`src/rtl/awgn_pkg.sv`:
```
// rtl/awgn_pkg.sv - shared LZD constants and tree bus offset helpers
package awgn_pkg;

  localparam int LZD_W     = 64;
  localparam int LZD_CNT_W = 6;

  // Tree results are packed level by level into flat buses.
  // Level l holds 32>>l nodes, each with one v bit and an (l+1)-bit count.
  function automatic int v_off(input int l);
    return LZD_W - (LZD_W >> l);
  endfunction

  function automatic int p_off(input int l);
    int s;
    s = 0;
    for (int j = 0; j < l; j++) s += ((LZD_W / 2) >> j) * (j + 1);
    return s;
  endfunction

  localparam int V_BUS_W = LZD_W - 1;
  localparam int P_BUS_W = 120;

endpackage

```
`src/rtl/lzd_node.sv`:
```
// rtl/lzd_node.sv - merges two n-bit LZD child results into one (n+1)-bit result
module lzd_node #(
  parameter int N = 1
) (
  input  logic         v_hi,
  input  logic [N-1:0] p_hi,
  input  logic         v_lo,
  input  logic [N-1:0] p_lo,
  output logic         v,
  output logic [N:0]   p
);

  assign v = v_hi | v_lo;
  assign p = v_hi ? {1'b0, p_hi} : {1'b1, p_lo};

endmodule

```
`src/rtl/lzd_sixtyfour.sv`:
```
// rtl/lzd_sixtyfour.sv - registered leading-zero detector, operand padded to a 64-bit tree
module lzd_sixtyfour
  import awgn_pkg::*;
#(
  parameter int DATA_W = 48,
  parameter int CNT_W  = 6
) (
  input  logic              clk,
  input  logic              rst,
  input  logic [DATA_W-1:0] a,
  output logic [CNT_W-1:0]  p,
  output logic              v
);

  logic [LZD_W-1:0]   x;
  logic [V_BUS_W-1:0] v_bus;
  logic [P_BUS_W-1:0] p_bus;
  logic               v_d;
  logic [CNT_W-1:0]   p_d;

  // Operand sits at the MSB end so the tree count starts at a[DATA_W-1].
  always_comb begin
    x = '0;
    x[LZD_W-1 -: DATA_W] = a;
  end

  for (genvar i = 0; i < LZD_W / 2; i++) begin : g_leaf
    assign v_bus[i] = |x[2*i +: 2];
    assign p_bus[i] = ~x[2*i+1];
  end

  for (genvar l = 1; l < LZD_CNT_W; l++) begin : g_lvl
    for (genvar i = 0; i < ((LZD_W / 2) >> l); i++) begin : g_node
      lzd_node #(.N(l)) u_node (
        .v_hi (v_bus[v_off(l-1) + 2*i + 1]),
        .p_hi (p_bus[p_off(l-1) + (2*i+1)*l +: l]),
        .v_lo (v_bus[v_off(l-1) + 2*i]),
        .p_lo (p_bus[p_off(l-1) + (2*i)*l +: l]),
        .v    (v_bus[v_off(l) + i]),
        .p    (p_bus[p_off(l) + i*(l+1) +: l+1])
      );
    end
  end

  // An all-zero operand would otherwise report 63 from the root.
  assign v_d = v_bus[v_off(LZD_CNT_W-1)];
  assign p_d = v_d ? p_bus[p_off(LZD_CNT_W-1) +: CNT_W] : '0;

  always_ff @(posedge clk or posedge rst) begin
    if (rst) begin
      p <= '0;
      v <= 1'b0;
    end else begin
      p <= p_d;
      v <= v_d;
    end
  end

endmodule

```
`config.mk`:
```
export PLATFORM = asap7
export DESIGN_NAME = lzd_sixtyfour
export DESIGN_NICKNAME = d
export VERILOG_FILES = /design/src/rtl/awgn_pkg.sv /design/src/rtl/lzd_node.sv /design/src/rtl/lzd_sixtyfour.sv
export SDC_FILE = /design/constraint.sdc
export NUM_CORES = 1
export LEC_CHECK = 0
export BUFFER_PORTS_ARGS = -buffer_cell BUFx4_ASAP7_75t_R
export CELL_PAD_IN_SITES_DETAIL_PLACEMENT = 0
export CELL_PAD_IN_SITES_GLOBAL_PLACEMENT = 1
export CORE_ASPECT_RATIO = 0.75
export CORE_MARGIN = 1
export CORE_UTILIZATION = 40
export CORNER = TC
export CTS_CLUSTER_DIAMETER = 40
export DETAILED_ROUTE_END_ITERATION = 8
export PLACE_DENSITY = 0.89
export SKIP_LAST_GASP = 1
export SLEW_MARGIN = 10
export SYNTH_ARGS = -nofsm -noshare
export SYNTH_HDL_FRONTEND = slang
export SYNTH_HIERARCHICAL = 1
export SYNTH_MINIMUM_KEEP_SIZE = 0
export SYNTH_SLANG_ARGS = --single-unit
```
`constraint.sdc`:
```
# times in ps, capacitances in fF
create_clock -name clk -period 700 [get_ports clk]
set_input_delay 70 -clock clk [delete_from_list [all_inputs] [get_ports clk]]
set_output_delay 70 -clock clk [all_outputs]
set_load 0.5 [all_outputs]
```
==> impl_metrics.py, run 1 <==
metrics = {
    "outcome": {
        "status": "completed",
    },
    "job": {
        "max_cap_violations": 0,
    },
    "synth": {
        "yosysWarningCount": 63,
        "yosysSeqAreaShare_pct": 12.2,
        "synthCells": 247,
        "ys_seq_elements": 7,
        "synth.area.top_cells": "AND2x2, OR2x2, AO21x1",
        "synth_top_cell_area_share_pct": 25.4,
        "avgSynthCellArea_sq_um": 0.0877,
        "syn_area_sq_um": 21.7,
        "ys_types": 11,
        "yosysTopAreaCell": "AND2x2",
    },
    "route": {
        "num_vias": 1745,
        "viasPerCell": 4.57,
        "drt_iter0_markers": 13,
        "final_antenna_net_count": 0,
        "drc_errors": 0,
        "routed_wl_microns": 335,
        "wire_per_inst_microns": 0.877,
        "first_pass_iters": 2,
    },
    "worst_setup_path": {
        "critPathMaxStageDelay_ps": 27,
        "crit_chain": "BUFx4 -> OR2x2 -> AND2x2 -> AO21x1 -> AND2x2 -> AO21x1 -> AND2x2 -> AO21x2 -> AND2x2 -> AO21x2 -> AND2x2 -> AO21x2 -> AND2x2",
        "critPathBufInv": 1,
        "cp_data_arrival_time_ps": 347,
        "worstSetupPathType": "in -> reg",
        "crit_path_end_kind": "flip-flop",
        "critPathLaunchType": "primary input",
        "crit_fanout": 3,
        "critical_path.most_common_cell": "AND2x2",
        "crit_family": "simple AND/OR/NAND/NOR gates",
        "critPathRequiredTime_ps": 730,
        "slowest_stage": "OR2x2",
    },
    "global_routing": {
        "gr-total-overflow": 0,
        "grt_max_degree": 8,
        "grtUsageTotal_pct": 5.09,
        "grt_pass1_wl_microns": 612,
        "grt_pass1_vias": 1697,
    },
    "layout": {
        "fillers": 319,
        "fin_nets": 387,
        "area_growth_pct": 39.8,
        "multi_input_area_sq_um": 15.7,
        "final-instance-count-excl-fill": 382,
        "antenna_cells": 0,
        "drive_above_1_share_pct": 69.6,
        "final_cell_mix": "AND2x2, BUFx4, OR2x2, INVx1, AO21x1",
        "final-seq-area_sq_um": 2.65,
        "layout_commonest_cell": "AND2x2",
    },
    "timing": {
        "finalHoldViolCount": 0,
        "setup_tns_ps": 0,
        "fin_crit_sh_pct": 45.3,
        "drv_slew": 0,
        "relSlewSlack_pct": 83.2,
        "rsz0062_at_grt": "no",
        "whs_ps": 50.0,
        "fmax_mhz": 3150,
        "setup_violations": 0,
        "fin_crit_ps": 317,
        "worst_pin_slew_ps": 53.7,
    },
    "floorplan": {
        "die_w_microns": 10.5,
        "die_h_microns": 8.37,
        "num_io_pins": 57,
        "start_util_pct": 41.4,
        "row_count": 23,
        "core_sq_um": 52.3,
        "fp.dieArea_sq_um": 87.9,
    },
    "clock_tree": {
        "clock-root-buffer": "BUFx2",
        "cts_tree": "built",
        "holdBufCountCts": 0,
        "clock-sinks": 7,
        "postCtsSetupRepairBufs": 0,
        "clkTransAtPathRegs_ps": 14,
        "cts_buffer_depth": 2,
        "ctsHtreeMaxLevel": 1,
        "numCtsBuffers": 3,
        "cts-resized-gates": 0,
    },
    "power": {
        "peakVddDrop_mv": 0.523,
        "cellLeakagePower_uw": 0.0320,
        "pwr_density_cell_nw_per_um2": 1590,
        "p_seq_share_pct": 16.9,
        "p_switching_uw": 13.8,
        "p_comb_share_pct": 63.1,
        "clockPowerShare_pct": 20.0,
        "switching_share_pct": 28.5,
        "p_int_uw": 34.5,
    },
    "placed_design": {
        "place.gp.congestion": 0.496,
        "port_buffers": 56,
        "place_hpwl_microns": 326,
        "place_inst": 378,
    },
    "min_path": {
        "hold_class": "in -> async",
    },
}
[logic make-up (layout without fill, tap and decap cells)]
logic type,after synthesis,after routing,synth area share (%)
simple gates,118,118,47.8
buf+inv,63,123,14.9
compound gates,57,57,24.7
flops,7,7,12.2
other cells,2,31,0.404
[final timing paths]
| kind | endpoint | cells past startpoint | slack (ps) | start |
|---|---|---|---|---|
| min in group clk | p[5] | 8 | 160 | a[16] |
| max in group asynchronous | v | 2 | 636 | rst |
| hold / removal | p[4] | 2 | 50 | rst |
| setup / recovery | p[0] | 13 | 383 | a[47] |
[registers in the layout, indices dropped and copies added, names as in the netlist]
name / count
p: 6
v: 1
[final cells by class]
cell class,count,area share (%)
clock buffers,4,0.963
flip-flops and latches,7,8.76
inverters,63,10.6
well taps,46,4.43
repair buffers,56,18.9
multi-input cells,175,51.9
tie cells,31,4.48
[power groups by stage]
| stage | sequential [uW] | clock [uW] | combinational, uW |
|---|---|---|---|
| 4_1_cts | 8.17 | 9.76 | 30.4 |
| 3_5_place_dp | 8.34 | 0 | 30.3 |
| 6_report | 8.17 | 9.67 | 30.5 |
| 2_1_floorplan | 8.33 | 0 | 21.2 |
| 3_3_place_gp | 8.34 | 0 | 30.3 |
| 5_1_grt | 8.18 | 10.1 | 32.0 |
[layer usage]
metal  wire length (microns)  global-route usage [%]  vias to the layer above
M1                         -                       -                      879
M4                        37                    2.85                       18
M7                         0                       0                        -
M2                       167                    12.8                      777
M5                         9                    1.10                        0
M3                       120                    8.24                       71
M6                         0                       0                        0
[cells in the mapped netlist]
cell type and instances:
DFFASRHQNx1 7, OR2x2 54, AND2x2 63, TIEHIx1 1
TIELOx1 1, OR2x4 1, INVx3 1, INVx1 32
INVx2 30, AO21x1 32, AO21x2 25
[metrics by stage]
step                      util [%]  total power (uW)  cell area, sq um  setup WS [ps]
after detailed placement      57.3              38.7              30.0            344
after floorplan                  -              29.5              22.9            373
after CTS                     57.9              48.3              30.3            383
after global placement        57.3              38.6              30.0            345
after global routing          57.9              50.3              30.3            378
final                         57.9              48.3              30.3            383
(Power assumes the default switching activity.)
==> inputs of run 2 (changes only) <==
--- a/config.mk
+++ b/config.mk
@@ -10,11 +10,11 @@
 export CELL_PAD_IN_SITES_GLOBAL_PLACEMENT = 1
 export CORE_ASPECT_RATIO = 0.75
 export CORE_MARGIN = 1
-export CORE_UTILIZATION = 40
+export CORE_UTILIZATION = 33
 export CORNER = TC
 export CTS_CLUSTER_DIAMETER = 40
 export DETAILED_ROUTE_END_ITERATION = 8
-export PLACE_DENSITY = 0.89
+export PLACE_DENSITY = 0.79
 export SKIP_LAST_GASP = 1
 export SLEW_MARGIN = 10
 export SYNTH_ARGS = -nofsm -noshare
==> constraint.sdc (replaced) <==
# times in ps, capacitances in fF
create_clock -name clk -period 290 [get_ports clk]
set_input_delay 29 -clock clk [delete_from_list [all_inputs] [get_ports clk]]
set_output_delay 29 -clock clk [all_outputs]
set_load 0.5 [all_outputs]
==> run 2 against run 1 <==
Against the previous run: setup slack worse by 370 ps; first-iteration DRC count down 62%; sequential power increased by 140%; power rose by 140%; cell area rose by 2.1%; utilization fell by 8.6 points; global-route usage decreased by 0.56 points; sequential share of layout area fell by 0.18 points.
==> impl_metrics.py, run 2 (synthesis results as in run 1) <==
metrics = {
    "outcome": {
        "status": "completed",
    },
    "floorplan": {
        "die_w_microns": 11.4,
        "start_util_pct": 34.6,
        "core_sq_um": 62.7,
        "fp.dieArea_sq_um": 102,
        "die_h_microns": 9.02,
        "row_count": 25,
        "num_io_pins": 57,
    },
    "timing": {
        "setup_violations": 0,
        "relSlewSlack_pct": 82.7,
        "fin_crit_sh_pct": 95.6,
        "worst_pin_slew_ps": 55.4,
        "finalHoldViolCount": 0,
        "fin_crit_ps": 277,
        "whs_ps": 9.67,
        "drv_slew": 0,
        "rsz0062_at_grt": "no",
        "fmax_mhz": 3610,
    },
    "clock_tree": {
        "postCtsSetupRepairBufs": 0,
        "cts_tree": "built",
        "clkTransAtPathRegs_ps": 14,
        "clock-sinks": 7,
        "cts-resized-gates": 0,
        "numCtsBuffers": 3,
        "cts_buffer_depth": 2,
        "clock-root-buffer": "BUFx2",
        "holdBufCountCts": 0,
        "ctsHtreeMaxLevel": 1,
    },
    "global_routing": {
        "gr-total-overflow": 0,
        "grt_pass1_vias": 1742,
        "grt_max_degree": 8,
        "grtUsageTotal_pct": 4.53,
        "grt_pass1_wl_microns": 620,
    },
    "worst_setup_path": {
        "critPathLaunchType": "primary input",
        "crit_fanout": 3,
        "critPathRequiredTime_ps": 320,
        "crit_path_end_kind": "flip-flop",
        "worstSetupPathType": "in -> reg",
        "cp_data_arrival_time_ps": 307,
    },
    "layout": {
        "fillers": 410,
        "multi_input_area_sq_um": 15.7,
        "final_area_sq_um": 30.9,
        "final_core_utilization_pct": 49.3,
        "top_regs": "p: 6 flops, v: 1 flops",
        "final_cell_mix": "AND2x2, BUFx4, OR2x2, INVx1, AO21x1",
        "area_growth_pct": 42.7,
        "final-seq-area_sq_um": 2.65,
        "largest_register_ffs": 6,
        "fin_nets": 393,
        "drive_above_1_share_pct": 70.2,
        "final-instance-count-excl-fill": 392,
        "layout_commonest_cell": "AND2x2",
        "antenna_cells": 0,
        "largest-register": "p",
    },
    "route": {
        "drc_errors": 0,
        "num_vias": 1755,
        "routed_wl_microns": 353,
        "final_antenna_net_count": 0,
        "first_pass_iters": 2,
        "drt_iter0_markers": 5,
        "wire_per_inst_microns": 0.901,
        "viasPerCell": 4.48,
    },
    "power": {
        "peakVddDrop_mv": 1.26,
        "pwr_density_cell_nw_per_um2": 3810,
        "cellLeakagePower_uw": 0.0329,
    },
    "placed_design": {
        "port_buffers": 56,
        "place_inst": 388,
        "place_hpwl_microns": 347,
        "place.gp.congestion": 0.516,
        "dpl_cell_area_sq_um": 30.6,
    },
    "job": {
        "max_cap_violations": 0,
    },
    "min_path": {
        "hold_class": "in -> async",
    },
}
## run 2: changes by cell type in the layout (fill, tap and decap cells not counted), sizes merged
cell,previous run,this run
BUF,60,66
## run 2: area by class of cell
type	count	area share, %
Clock buffer	4	0.943
Timing Repair Buffer	62	20.2
Inverter	63	10.4
Multi-Input combinational cell	175	50.8
Tap cell	50	4.71
Sequential cell	7	8.58
Tie cell	31	4.38
## run 2: worst max path at each step
stage,cells past startpoint,slack (ps),from,endpoint
6_report,13,13,a[47],p[0]
5_1_grt,13,10,a[47],p[0]
4_1_cts,13,13,a[47],p[0]
3_5_place_dp,13,-26,a[47],p[0]
3_3_place_gp,13,-25,a[47],p[0]
2_1_floorplan,12,4,a[47],p[0]
## run 2: routing by layer
metal,part of all wire [%],routed length [microns],track usage [%]
M7,0,0,0
M4,17,59,3.67
M5,4.8,17,1.49
M2,44,156,10.5
M6,0,0,0
M3,34,120,6.80
## run 2: stage by stage
step           power, uW  setup TNS (ps)  setup WS, ps
3_3_place_gp        94.7           -44.4         -24.6
2_1_floorplan       71.2               0          4.31
6_report             118               0          12.8
5_1_grt              124               0          9.88
3_5_place_dp        94.9           -47.3         -25.9
4_1_cts              118               0          12.9
## run 2: worst max-delay path: stages
cell	delay (ps)
BUFx4	23
OR2x2	27
AND2x2	22
AO21x1	21
AND2x2	19
AO21x1	21
AND2x2	19
AO21x2	24
AND2x2	18
AO21x2	24
AND2x2	19
AO21x2	24
AND2x2	19
## run 2: report_power, final
| group | switching [uW] | internal [uW] |
|---|---|---|
| Sequential | 0.210 | 19.5 |
| Combinational | 23.8 | 51.0 |
| Clock | 9.52 | 13.8 |
==> inputs of run 3 (changes only) <==
--- a/config.mk
+++ b/config.mk
@@ -10,11 +10,12 @@
 export CELL_PAD_IN_SITES_GLOBAL_PLACEMENT = 1
 export CORE_ASPECT_RATIO = 0.75
 export CORE_MARGIN = 1
-export CORE_UTILIZATION = 33
+export CORE_UTILIZATION = 34
 export CORNER = TC
+export CTS_BUF_LIST = BUFx4_ASAP7_75t_R BUFx8_ASAP7_75t_R
 export CTS_CLUSTER_DIAMETER = 40
 export DETAILED_ROUTE_END_ITERATION = 8
-export PLACE_DENSITY = 0.79
+export PLACE_DENSITY_LB_ADDON = 0.1
 export SKIP_LAST_GASP = 1
 export SLEW_MARGIN = 10
 export SYNTH_ARGS = -nofsm -noshare
==> constraint.sdc (replaced) <==
# times in ps, capacitances in fF
create_clock -name clk -period 290 [get_ports clk]
set_input_delay 29 -clock clk [delete_from_list [all_inputs] [get_ports clk]]
set_output_delay 29 -clock clk [all_outputs]
set_load 1 [all_outputs]
==> run 3 against run 2 <==
Against the previous run: setup slack improved by 13 ps; critical endpoint unchanged; sequential share of layout area hardly changed; sequential power barely moved.
==> impl_metrics.py, run 3 (synthesis results as in run 1) <==
metrics = {
    "clock_tree": {
        "postCtsSetupRepairBufs": 0,
        "cts_tree": "built",
        "cts-resized-gates": 0,
        "clock-sinks": 7,
        "numCtsBuffers": 3,
        "cts_buffer_depth": 2,
        "clock-root-buffer": "BUFx4",
        "clkTransAtPathRegs_ps": 12,
        "holdBufCountCts": 0,
        "ctsHtreeMaxLevel": 1,
    },
    "worst_setup_path": {
        "crit_chain": "BUFx4 -> OR2x2 -> AND2x2 -> AO21x1 -> AND2x2 -> AO21x1 -> AND2x2 -> AO21x2 -> AND2x2 -> AO21x2 -> AND2x2 -> AO21x2 -> AND2x2",
        "slowest_stage": "OR2x2",
        "critPathMaxStageDelay_ps": 25,
        "critPathBufInv": 1,
        "critPathLaunchType": "primary input",
        "crit_path_end_kind": "flip-flop",
        "cp-startpoint": "a[47]",
        "cp_data_arrival_time_ps": 304,
        "critical_path.most_common_cell": "AND2x2",
        "crit_family": "simple AND/OR/NAND/NOR gates",
        "worstSetupPathType": "in -> reg",
        "critPathRequiredTime_ps": 330,
        "crit_fanout": 3,
    },
    "layout": {
        "layout_commonest_cell": "AND2x2",
        "top_regs": "p: 6 flops, v: 1 flops",
        "final-instance-count-excl-fill": 392,
        "fillers": 404,
        "drive_above_1_share_pct": 70.2,
        "largest-register": "p",
        "antenna_cells": 0,
        "final_area_sq_um": 31.0,
        "final_cell_mix": "AND2x2, BUFx4, OR2x2, INVx1, AO21x1",
        "fin_nets": 393,
        "area_growth_pct": 43.3,
        "largest_register_ffs": 6,
    },
    "route": {
        "wire_per_inst_microns": 0.901,
        "num_vias": 1777,
        "viasPerCell": 4.53,
        "drt_iter0_markers": 6,
        "drc_errors": 0,
        "final_antenna_net_count": 0,
        "first_pass_iters": 2,
        "routed_wl_microns": 353,
    },
    "power": {
        "p_comb_share_pct": 58.3,
        "cellLeakagePower_uw": 0.0331,
        "p_switching_uw": 34.0,
        "switching_share_pct": 26.3,
        "peakVddDrop_mv": 1.62,
        "pwr_density_cell_nw_per_um2": 4160,
        "p_seq_share_pct": 15.3,
        "p_int_uw": 95.0,
        "clockPowerShare_pct": 26.4,
    },
    "placed_design": {
        "place.gp.congestion": 0.514,
        "port_buffers": 56,
        "place_inst": 388,
        "dpl_cell_area_sq_um": 30.6,
        "place_hpwl_microns": 334,
        "post-place-ws_ps": -22.9,
    },
    "job": {
        "max_cap_violations": 0,
    },
    "timing": {
        "fin_crit_sh_pct": 91.2,
        "worst_pin_slew_ps": 55.8,
        "drv_slew": 0,
        "relSlewSlack_pct": 82.6,
        "fin_crit_ps": 264,
        "rsz0062_at_grt": "no",
        "setup_slack_ps": 25.6,
        "finalHoldViolCount": 0,
        "setup_tns_ps": 0,
        "fmax_mhz": 3780,
        "setup_violations": 0,
    },
    "floorplan": {
        "num_io_pins": 57,
        "die_h_microns": 8.91,
        "start_util_pct": 35.0,
        "die_w_microns": 11.2,
        "fp.dieArea_sq_um": 100,
        "core_sq_um": 62.0,
        "row_count": 25,
    },
    "global_routing": {
        "gr-total-overflow": 0,
        "grtUsageTotal_pct": 4.55,
        "grt_pass1_vias": 1725,
        "grt_pass1_wl_microns": 620,
        "grt_max_degree": 8,
    },
    "min_path": {
        "hold_class": "in -> async",
    },
    "outcome": {
        "status": "completed",
    },
}
-- run 3: changes by cell type in the layout (fill, tap and decap cells not counted) --
cell	delta
BUFx2	-4
BUFx4	+4
-- run 3: cell type report --
| cell class | count | area [sq um] | share of cell area (%) |
|---|---|---|---|
| tie | 31 | 1.36 | 4.37 |
| clock buffer | 4 | 0.408 | 1.32 |
| timing repair buffer | 62 | 6.24 | 20.1 |
| inverter | 63 | 3.22 | 10.4 |
| sequential | 7 | 2.65 | 8.55 |
| multi-input combinational | 175 | 15.7 | 50.6 |
| tap | 50 | 1.46 | 4.70 |
-- run 3: path summary, 6_finish.rpt --
| check | to | slack (ps) | depth (start not counted) |
|---|---|---|---|
| max | p[0] | 26 | 13 |
| min in group clk | p[5] | 113 | 8 |
| min | p[4] | 2 | 2 |
| max in group asynchronous | p[5] | 276 | 2 |
-- run 3: per-stage QoR --
stage	hold WS, ps	util (%)	power (uW)
2_1_floorplan	22.6	-	71.3
3_3_place_gp	50.1	49.4	95.0
3_5_place_dp	50.2	49.4	95.0
4_1_cts	2.00	50.1	129
5_1_grt	1.92	50.1	135
6_report	1.56	50.1	129
-- run 3: power by group through the flow --
stage,logic [uW],registers (uW),clock network (uW)
floorplan,51.2,20.1,0
global placement,74.9,20.1,0
detailed placement,74.9,20.1,0
CTS,75.1,19.7,34.6
global route,79.1,19.8,35.9
finish,75.2,19.7,34.1
-- run 3: metal layers --
metal	routed length, microns	track usage (%)
M5	18	1.42
M4	54	3.29
M2	171	11.3
M3	109	6.57
M6	0	0
M7	0	0
